$ cat src/rtl/sass_r.sv
// SASS serial receiver: 2-flop synchronised line, start-edge detect, centre sampling,
// LSB-first shift-in, one-cycle valid/err strobes on stop-bit check.
module sass_r #(
    parameter int frame_l = 8,
    parameter int t       = 100
) (
    input  logic               clk,
    input  logic               rst,
    input  logic               s,
    output logic [frame_l-1:0] data,
    output logic               valid,
    output logic               err,
    output logic               busy
);

    localparam int cw = $clog2(t);
    localparam int bw = $clog2(frame_l + 1);

    localparam logic [cw-1:0] half_m1  = cw'(t / 2 - 1);
    localparam logic [cw-1:0] full_m1  = cw'(t - 1);
    localparam logic [bw-1:0] last_bit = bw'(frame_l - 1);

    typedef enum logic [1:0] {IDLE, START, DATA, STOP} state_t;

    state_t             state;
    logic               s_meta;
    logic               s_sync;
    logic               s_prev;
    logic [cw-1:0]      cnt;
    logic [bw-1:0]      bit_idx;
    logic [frame_l-1:0] sh;

    always_ff @(posedge clk) begin
        if (!rst) begin
            s_meta  <= 1'b1;
            s_sync  <= 1'b1;
            s_prev  <= 1'b1;
            state   <= IDLE;
            cnt     <= '0;
            bit_idx <= '0;
            sh      <= '0;
            data    <= '0;
            valid   <= 1'b0;
            err     <= 1'b0;
            busy    <= 1'b0;
        end else begin
            s_meta <= s;
            s_sync <= s_meta;
            s_prev <= s_sync;
            valid  <= 1'b0;
            err    <= 1'b0;

            case (state)
                IDLE: begin
                    busy <= 1'b0;
                    cnt  <= '0;
                    // Only a high-to-low transition starts a frame; a line held low never does.
                    if (s_prev && !s_sync) begin
                        state <= START;
                        busy  <= 1'b1;
                    end
                end

                START: begin
                    if (cnt == half_m1) begin
                        cnt     <= '0;
                        bit_idx <= '0;
                        if (!s_sync) begin
                            state <= DATA;
                        end else begin
                            state <= IDLE;
                            busy  <= 1'b0;
                        end
                    end else begin
                        cnt <= cnt + 1'b1;
                    end
                end

                DATA: begin
                    if (cnt == full_m1) begin
                        cnt     <= '0;
                        sh      <= {s_sync, sh[frame_l-1:1]};
                        bit_idx <= bit_idx + 1'b1;
                        if (bit_idx == last_bit) begin
                            state <= STOP;
                        end
                    end else begin
                        cnt <= cnt + 1'b1;
                    end
                end

                STOP: begin
                    // Leaving at mid-stop leaves half a bit to catch a back-to-back start edge.
                    if (cnt == full_m1) begin
                        cnt   <= '0;
                        state <= IDLE;
                        busy  <= 1'b0;
                        if (s_sync) begin
                            data  <= sh;
                            valid <= 1'b1;
                        end else begin
                            err <= 1'b1;
                        end
                    end else begin
                        cnt <= cnt + 1'b1;
                    end
                end

                default: begin
                    state <= IDLE;
                    busy  <= 1'b0;
                end
            endcase
        end
    end

endmodule

$ cat config.mk
export PLATFORM = asap7
export DESIGN_NAME = sass_r
export DESIGN_NICKNAME = d
export VERILOG_FILES = /design/src/rtl/sass_r.sv
export SDC_FILE = /design/constraint.sdc
export NUM_CORES = 1
export LEC_CHECK = 0
export ABC_AREA = 1
export BUFFER_PORTS_ARGS = -buffer_cell BUFx4_ASAP7_75t_R
export CAP_MARGIN = 25
export CORE_AREA = 1.5 1.5 9.8 10
export CORNER = WC
export DETAILED_ROUTE_END_ITERATION = 10
export DIE_AREA = 0 0 11.3 11.5
export GPL_TIMING_DRIVEN = 0
export PLACE_DENSITY = 0.68
export SLEW_MARGIN = 30
export SYNTH_ARGS = -nofsm -noshare
export SYNTH_HDL_FRONTEND = slang
export SYNTH_SLANG_ARGS = --single-unit
$ cat constraint.sdc
# times in ps, capacitances in fF
create_clock -name clk -period 327 [get_ports clk]
set_input_delay 16.35 -clock clk [delete_from_list [all_inputs] [get_ports clk]]
set_output_delay 16.35 -clock clk [all_outputs]
set_load 5 [all_outputs]
==> impl_metrics.csv, run 1 <==
group,metric,value,unit
pwr,p_leak,0.4484,uW
die,row_count,31,
die,coreArea,69.15,um^2
cells_and_area,mostFrequentLayoutCells,"DFFHQNx1, AOI21x1, BUFx2, INVx1, AO21x1",
synth,synth_area,26.77,um^2
cells_and_area,multiInputGateArea,14.52,um^2
worst_setup_path,crit_family,"flip-flops",
sta,finalHoldViolCount,0,
cells_and_area,diodes,0,
synth,ys_seq_area_share,38.13,%
detailed_routing,postRouteAntennaNets,0,
cells_and_area,final_common_cell,"DFFHQNx1",
clocking,cts-root-buf,"BUFx2",
cells_and_area,layout-drive-gt1-share,36.18,%
sta,relSlewSlack,70.23,%
sta,post-route-period-util,105.0,%
global_route,grt_pass1_vias,1657,
cells_and_area,syn_to_final_growth,21.30,%
global_route,grt_max_degree,12,
worst_setup_path,cpMaxStageDelayCell,"DFFHQNx1",
clocking,cts_max_path_buffers,2,
sta,period_needed,343.2,ps
worst_setup_path,critPathBufInv,2,
detailed_routing,via_per_inst,5.545,
run_status,status,"finished with violations",
synth,yosys.area_share.xor_xnor,2.397,%
synth,synth_comb_area_leader,"simple AND/OR/NAND/NOR gates",
cells_and_area,nFillCells,350,
die,fp.dieW,11.30,um
sta,fin_ws,-16.22,ps
min_path,hold_class,"in2reg",
sta,clock_skew,7.388,ps
sta,max_freq,2.914,GHz
worst_setup_path,cp_data_required_time,381,ps
clocking,numCtsBuffers,5,
min_path,hold_path_depth,4,
global_route,grt_pass1_wl,718,um
synth,synth_compound_area_share,22.44,%
synth,yosysWarnings,1,
clocking,clock-sinks,35,
sta,tightestPinTransition,95.27,ps
worst_setup_path,cp.arrival,397,ps
detailed_routing,num_vias,1708,
worst_setup_path,cp-end-kind,"flip-flop",
synth,synth_simple_gate_area_share,28.00,%
synth,synthCells,206,
placement,place_congestion,0.5271,
placement,dp_hpwl,297.1,um
clocking,htree_num_levels,2,
die,die_h,11.50,um
clocking,path_clk_slew,51,ps
worst_setup_path,slowest_delay,122,ps
cells_and_area,nNetsFinal,248,
worst_setup_path,cp-start-kind,"flip-flop",
die,pin_count,14,
detailed_routing,dr.pass1.iters,3,
clocking,clk_latency,77,ps
worst_setup_path,criticalPathCategory,"reg2reg",
sta,grt_setup_unrepaired,"yes",
run_status,violations,"setup timing",
synth,synthAdderAreaFrac,0,%
die,initial_utilization,38.71,%
pwr,powerDensity,7665,nW/um^2
sta,finalSetupViolCount,26,
flow_run,drv_cap,0,
cells_and_area,layout.cells.non_filler,308,
synth,ys_types,29,
die,dieArea,130.0,um^2
worst_setup_path,crit_cells,7,
pwr,ir_drop,1.936,mV
sta,finalSetupTns,-286.0,ps
cells_and_area,layout.area.seq,10.22,um^2
synth,synth_fp_nets,209,
detailed_routing,first_iter_violations,39,
global_route,gr-total-overflow,0,
clocking,tritoncts,"built",
placement,pre_cts_slack,-24.72,ps
worst_setup_path,crit_fanout,10,
placement,io_buffers,12,
worst_setup_path,r2r_cells,7,
synth,synth.avg_cell_area,0.1299,um^2
detailed_routing,wl_per_cell,1.315,um
synth,ys_ff_latch,35,
detailed_routing,wirelength,405,um
global_route,grtUsageTotal,4.136,%
detailed_routing,drcViolationCount,0,
worst_setup_path,crit_chain,"INVx2 > NAND2x1 > NOR2x1 > AND3x4 > BUFx12f > OAI21x1 > AOI21x1",
placement,placed_cells,280,
sta,slew_viol_final,0,
==> worst paths after layout <==
path | from | to | slack, ps
max reg2reg | cnt[1] | bit_idx[3] | -16
min | rst | s_prev | 8
max | cnt[1] | bit_idx[3] | -16
min reg2reg | sh[2] | sh[1] | 77
==> cells in the mapped netlist <==
master	n	area (um^2)
AND2x2	4	0.3499
INVx3	1	0.07290
OR3x1	9	0.7873
AND4x1	4	0.4082
INVx4	1	0.08748
BUFx2	2	0.1458
AND3x4	2	0.4082
AND3x1	4	0.3499
AOI211x1	1	0.1750
XOR2x2	3	0.4811
AO21x1	18	1.575
NAND3x2	1	0.2916
NAND3x1	3	0.4811
BUFx6f	2	0.2916
OR2x2	1	0.08748
INVx1	23	1.006
NOR3x1	1	0.1604
NAND2x1	17	1.487
OA21x2	4	0.4082
OA211x2	1	0.1166
INVx2	8	0.4666
AOI21x1	25	2.916
BUFx3	4	0.3499
DFFHQNx1	35	10.21
NOR2x2	6	0.8748
OAI21x1	7	0.8165
NOR2x1	14	1.225
XNOR2x2	1	0.1604
NAND2x2	4	0.5832
==> sequential cells by signal, summed over array words and instances (netlist names) <==
name	flops
bit_idx	4
busy	1
cnt	7
data	8
err	1
s_meta	1
s_prev	1
s_sync	1
sh	8
state	2
valid	1
==> cell families (layout without fill, tap and decap cells) <==
logic type	Yosys count	after routing
AO/OA/AOI/OAI	56	56
AND/OR/NAND/NOR	70	71
XOR/XNOR	4	4
flip-flops	35	35
buffers and inverters	41	80
==> final cells by class <==
class | count | area share, %
clock inverter | 2 | 0.4490
inverter | 33 | 5.074
buffer | 8 | 2.964
timing repair buffer | 31 | 8.397
sequential | 35 | 31.48
multi-input combinational | 131 | 44.72
tap | 62 | 5.568
clock buffer | 6 | 1.347
==> what timing repair did <==
action / in CTS / in global routing
hold buffers: 4 / 1
setup buffers: 11 / 3
endpoints found under the setup margin: 30 / 29
resized for setup: 10 / 0
hold endpoints to repair: 11 / 1
gates cloned: 0 / 1
pin swaps: 25 / 7
==> power by group <==
group	leakage [uW]	total (uW)	switching (uW)	internal (uW)
Sequential	0.0912	115	7.61	107
Clock	0.00778	50.4	33.8	16.6
Combinational	0.349	83.6	48.3	35.0
==> worst reg2reg max path: cells and delay by family (launching register included) <==
family	cells	stage delay, ps
compound gates	2	36
buf+inv	2	62
flops	1	122
simple gates	3	101
==> metal layers <==
metal	routed length, um	global-route usage, %
M6	0	0
M3	203	8.479
M4	18	0.9730
M5	11	1.539
M7	0	0
M2	171	9.078
==> per-stage QoR <==
| step | total power, uW | instance area (um^2) | hold slack (ps) | util [%] |
|---|---|---|---|---|
| 2_1_floorplan | 184.4 | 26.78 | 33.33 | - |
| 3_3_place_gp | 191.7 | 29.82 | 52.24 | 43.12 |
| 3_5_place_dp | 191.8 | 29.82 | 52.14 | 43.12 |
| 4_1_cts | 245.3 | 32.08 | 2.408 | 46.38 |
| 5_1_grt | 258.2 | 32.47 | 5.821 | 46.95 |
| 6_report | 248.9 | 32.47 | 8.346 | 46.95 |
Power figures use the tool's default switching activity.
==> inputs of run 2 (changes only) <==
--- a/config.mk
+++ b/config.mk
@@ -8,13 +8,14 @@
 export ABC_AREA = 1
 export BUFFER_PORTS_ARGS = -buffer_cell BUFx4_ASAP7_75t_R
 export CAP_MARGIN = 25
-export CORE_AREA = 1.5 1.5 9.8 10
+export CORE_AREA = 1.5 1.5 10.3 9.6
 export CORNER = WC
 export DETAILED_ROUTE_END_ITERATION = 10
-export DIE_AREA = 0 0 11.3 11.5
+export DIE_AREA = 0 0 11.8 11.1
 export GPL_TIMING_DRIVEN = 0
 export PLACE_DENSITY = 0.68
 export SLEW_MARGIN = 30
 export SYNTH_ARGS = -nofsm -noshare
 export SYNTH_HDL_FRONTEND = slang
 export SYNTH_SLANG_ARGS = --single-unit
+export TNS_END_PERCENT = 20
==> impl_metrics.csv, run 2 (synthesis results as in run 1) <==
group,metric,value,unit
worst_setup_path,slowest_delay,119,ps
worst_setup_path,cpMaxStageDelayCell,"DFFHQNx1",
placement,place_congestion,0.5228,
placement,io_buffers,12,
die,coreArea,68.50,um^2
clocking,tritoncts,"built",
pwr,switching_share,35.89,%
sta,period_needed,341.5,ps
clocking,clock-sinks,35,
worst_setup_path,r2r_setup_slack,-15,ps
sta,finalHoldViolCount,0,
detailed_routing,via_per_inst,5.568,
cells_and_area,diodes,0,
placement,dpl-instance-area,29.70,um^2
pwr,ir_drop,2.645,mV
die,row_count,29,
die,initial_utilization,39.08,%
worst_setup_path,critical_path.endpoint,"cnt[4]",
cells_and_area,syn_to_final_growth,23.42,%
sta,tightestPinTransition,88.39,ps
detailed_routing,postRouteAntennaNets,0,
worst_setup_path,cp-end-kind,"flip-flop",
detailed_routing,wirelength,415,um
sta,grt_setup_unrepaired,"yes",
placement,pre_cts_slack,-22.68,ps
worst_setup_path,crit_start,"cnt[0]",
detailed_routing,wl_per_cell,1.339,um
pwr,powerDensity,7831,nW/um^2
pwr,p_sw,92.85,uW
cells_and_area,mostFrequentLayoutCells,"DFFHQNx1, BUFx2, AOI21x1, INVx1, AO21x1",
pwr,p_leak,0.4651,uW
clocking,cts_max_path_buffers,2,
placement,dp_hpwl,300.6,um
worst_setup_path,worstReg2RegEnd,"cnt[4]",
clocking,numCtsBuffers,5,
pwr,intPower,165.4,uW
worst_setup_path,cp_data_required_time,385,ps
run_status,status,"finished with violations",
run_status,violations,"setup timing",
cells_and_area,layout.cells.non_filler,310,
sta,clock_skew,8.554,ps
worst_setup_path,crit_chain,"BUFx2 > NOR2x1 > NAND2x1 > OAI21x1 > NAND2x2 > AND4x1",
clocking,htree_num_levels,2,
pwr,clkPwrFrac,23.6,%
cells_and_area,final_common_cell,"DFFHQNx1",
sta,fin_ws,-14.53,ps
global_route,grt_max_degree,13,
cells_and_area,layout-drive-gt1-share,38.49,%
sta,max_freq,2.928,GHz
detailed_routing,num_vias,1726,
global_route,grtUsageTotal,4.213,%
worst_setup_path,criticalPathCategory,"reg2reg",
cells_and_area,nFillCells,336,
worst_setup_path,crit_fanout,5,
worst_setup_path,r2r-start,"cnt[0]",
min_path,hold_path_depth,4,
clocking,clk_latency,81,ps
sta,slew_viol_final,0,
min_path,hold_class,"in2reg",
sta,post-route-period-util,104.4,%
worst_setup_path,r2r_cells,6,
cells_and_area,nNetsFinal,254,
pwr,seq_power_share,44.3,%
sta,finalSetupViolCount,21,
cells_and_area,utilization,48.23,%
worst_setup_path,cp-start-kind,"flip-flop",
die,pin_count,14,
global_route,grt_pass1_wl,727,um
global_route,grt_pass1_vias,1645,
clocking,cts-root-buf,"BUFx2",
worst_setup_path,cp.arrival,399,ps
placement,placed_cells,276,
die,dieArea,131.0,um^2
clocking,path_clk_slew,58,ps
die,fp.dieW,11.80,um
cells_and_area,design_area,33.04,um^2
pwr,power_frac_comb,32.2,%
flow_run,drv_cap,0,
die,die_h,11.10,um
sta,relSlewSlack,72.38,%
detailed_routing,drcViolationCount,0,
global_route,gr-total-overflow,0,
cells_and_area,largestRegisters,"data: 8 flops, sh: 8 flops, cnt: 7 flops",
detailed_routing,first_iter_violations,43,
detailed_routing,dr.pass1.iters,3,
## run 2: changes by cell type in the layout (fill, tap and decap cells not counted), sizes merged
cell / change
BUF: +6
## run 2: how the worst min path moves through the flow
| stage | from | to |
|---|---|---|
| after floorplan | s | s_meta |
| after global placement | rst | s_sync |
| after detailed placement | rst | s_sync |
| after CTS | rst | err |
| after global routing | rst | valid |
| final | rst | err |
## run 2: area by class of cell
type                       count  area [um^2]  area share (%)
buffer                         8       0.9623           2.913
clock buffer                   6       0.5686           1.721
clock inverter                 2       0.1750          0.5296
inverter                      33        1.662           5.031
multi-input combinational    131        14.59           44.17
sequential                    35        10.22           30.94
tap                           58        1.691           5.119
timing repair buffer          37        3.164           9.576
## run 2: power by group through the flow
stage,registers (uW),clock network (uW),logic [uW]
floorplan,119,0,65.3
global placement,120,0,71.6
detailed placement,120,0,72.0
CTS,115,62.2,80.1
global route,115,66.0,87.0
finish,115,61.0,83.2
## run 2: through the flow
step / power, uW / hold slack (ps) / TNS, ps
2_1_floorplan: 184.4 / 33.33 / -19.37
3_3_place_gp: 191.6 / 52.07 / -280.3
3_5_place_dp: 191.9 / 51.53 / -287.5
4_1_cts: 257.0 / -30.82 / -279.2
5_1_grt: 268.0 / 18.68 / -514.9
6_report: 258.7 / 23.82 / -199.0
## run 2: routing by layer
| metal | GRT usage, % | wire [um] |
|---|---|---|
| M7 | 0 | 0 |
| M6 | 0 | 0 |
| M2 | 10.08 | 196 |
| M4 | 0.9276 | 15 |
| M3 | 7.948 | 192 |
| M5 | 1.541 | 10 |
## run 2: timing repair
item                                   CTS  global route
setup endpoints to repair               29            31
hold buffers                             6             3
setup buffers                            9             7
pin swaps                               28             8
gates resized for setup                  8             5
endpoints found under the hold margin   11             8
cloned                                   0             1
## run 2: worst max-delay path: cells and delay by family, from the launching register on
kind,cells,cell delay [ps]
AO/OA/AOI/OAI,1,22
buffers and inverters,1,47
flip-flops,1,119
AND/OR/NAND/NOR,4,131
==> inputs of run 3 (changes only) <==
==> constraint.sdc (replaced) <==
# times in ps, capacitances in fF
create_clock -name clk -period 327 [get_ports clk]
set_input_delay 32.7 -clock clk [delete_from_list [all_inputs] [get_ports clk]]
set_output_delay 32.7 -clock clk [all_outputs]
set_load 5 [all_outputs]
==> impl_metrics.csv, run 3 (synthesis results as in run 1) <==
group,metric,value,unit
detailed_routing,via_per_inst,5.625,
die,coreArea,68.50,um^2
cells_and_area,layout-drive-gt1-share,37.75,%
global_route,grtUsageTotal,4.197,%
worst_setup_path,crit_fanout,10,
cells_and_area,nFillCells,336,
pwr,ir_drop,2.642,mV
worst_setup_path,cp-end-kind,"flip-flop",
sta,max_freq,2.917,GHz
die,initial_utilization,39.08,%
cells_and_area,largestRegisters,"data: 8 flops, sh: 8 flops, cnt: 7 flops",
die,row_count,29,
detailed_routing,dr_wl_m4,17,um
global_route,grt_use_m2,10.05,%
worst_setup_path,criticalPathCategory,"reg2reg",
sta,relSlewSlack,72.19,%
detailed_routing,wl_per_cell,1.349,um
placement,pre_cts_slack,-22.68,ps
sta,post-route-period-util,104.8,%
global_route,gr-total-overflow,0,
detailed_routing,postRouteAntennaNets,0,
cells_and_area,multiInputGateArea,14.59,um^2
sta,timing.hold.ws,14.52,ps
placement,dp_hpwl,300.6,um
detailed_routing,dr.pass1.iters,3,
cells_and_area,diodes,0,
cells_and_area,layout.area.seq,10.22,um^2
global_route,grt_pass1_vias,1641,
run_status,violations,"setup timing",
pwr,powerDensity,7848,nW/um^2
die,dieArea,131.0,um^2
clocking,cts_max_path_buffers,2,
global_route,grt_pass1_wl,725,um
worst_setup_path,crit_family,"flip-flops",
die,die_h,11.10,um
cells_and_area,final_common_cell,"DFFHQNx1",
clocking,clock-sinks,35,
worst_setup_path,crit_top_cell,"NOR2x2",
cells_and_area,mostFrequentLayoutCells,"DFFHQNx1, BUFx2, AOI21x1, INVx1, AO21x1",
sta,period_needed,342.8,ps
die,fp.dieW,11.80,um
cells_and_area,nNetsFinal,251,
placement,dpl-instance-area,29.70,um^2
cells_and_area,design_area,32.82,um^2
worst_setup_path,critPathBufInv,1,
die,pin_count,14,
cells_and_area,layout.cells.non_filler,307,
worst_setup_path,cp-start-kind,"flip-flop",
detailed_routing,first_iter_violations,49,
pwr,total_power,257.6,uW
clocking,clk_latency,81,ps
worst_setup_path,cpMaxStageDelayCell,"DFFHQNx1",
min_path,hold_class,"in2reg",
global_route,grt_max_degree,13,
worst_setup_path,crit_chain,"NOR2x2 > NAND2x2 > NOR2x2 > BUFx6f > AO21x1 > AOI21x1",
pwr,p_leak,0.4613,uW
sta,fin_ws,-15.77,ps
clocking,path_clk_slew,58,ps
sta,finalSetupViolCount,21,
clocking,numCtsBuffers,5,
detailed_routing,wl_m2,195,um
worst_setup_path,slowest_delay,120,ps
sta,clock_skew,8.757,ps
placement,place_congestion,0.5228,
placement,io_buffers,12,
detailed_routing,num_vias,1727,
clocking,htree_num_levels,2,
run_status,status,"finished with violations",
placement,placed_cells,276,
worst_setup_path,cp.arrival,399,ps
global_route,grtUsagem4,0.9276,%
sta,finalHoldViolCount,0,
worst_setup_path,cp_data_required_time,383,ps
sta,tightestPinTransition,89.00,ps
detailed_routing,wl_m3,191,um
detailed_routing,wirelength,414,um
cells_and_area,syn_to_final_growth,22.60,%
flow_run,drv_cap,0,
sta,grt_setup_unrepaired,"yes",
global_route,gr-usage-m3,7.901,%
detailed_routing,drcViolationCount,0,
global_route,grt-busiest-layer,"M2",
clocking,tritoncts,"built",
clocking,cts-root-buf,"BUFx2",
sta,slew_viol_final,0,
-- run 3: cell types whose count changed in the layout (fill, tap and decap cells not counted) --
cell   delta
BUFx2     -3
-- run 3: layout make-up --
cell class	count	share of cell area, %
inverter	33	5.064
timing repair buffer	34	8.974
clock inverter	2	0.5331
clock buffer	6	1.733
multi-input combinational	131	44.47
buffer	8	2.932
tap	58	5.153
sequential	35	31.14
-- run 3: repair_timing --
item / 4_1_cts / 5_1_grt
hold endpoints to repair: 7 / 5
hold buffers: 5 / 1
resized for setup: 8 / 5
cloned: 0 / 1
setup buffers: 9 / 7
endpoints found under the setup margin: 29 / 31
pin swaps: 28 / 8
-- run 3: worst paths after layout --
path | startpoint | end | slack (ps) | depth (start not counted)
setup / recovery | cnt[0] | data[2] | -16 | 6
hold / removal | rst | err | 15 | 3
setup reg to reg | cnt[0] | data[2] | -16 | 6
hold reg to reg | sh[2] | sh[1] | 77 | 1
-- run 3: per-stage QoR --
| step | util [%] | setup TNS (ps) |
|---|---|---|
| finish | 47.91 | -218.9 |
| global placement | 43.36 | -280.3 |
| CTS | 46.66 | -279.2 |
| global route | 47.91 | -531.9 |
| detailed placement | 43.36 | -287.5 |
| floorplan | - | -19.37 |
-- run 3: worst min-delay path: stages --
cell    delay [ps]
BUFx2           23
BUFx3           38
AND4x1          31
-- run 3: power by group --
part	total, uW	switching, uW	internal [uW]
clock network	61.0	36.0	25.0
logic	82.0	49.3	32.4
registers	115	7.23	107
total	258	92.5	165
-- run 3: layer usage --
layer  up-vias  part of all wire (%)
M1         746                     -
M2         929                    47
M3          41                    46
M4          11                   4.1
M5           0                   2.4
M6           0                     0
M7           -                     0
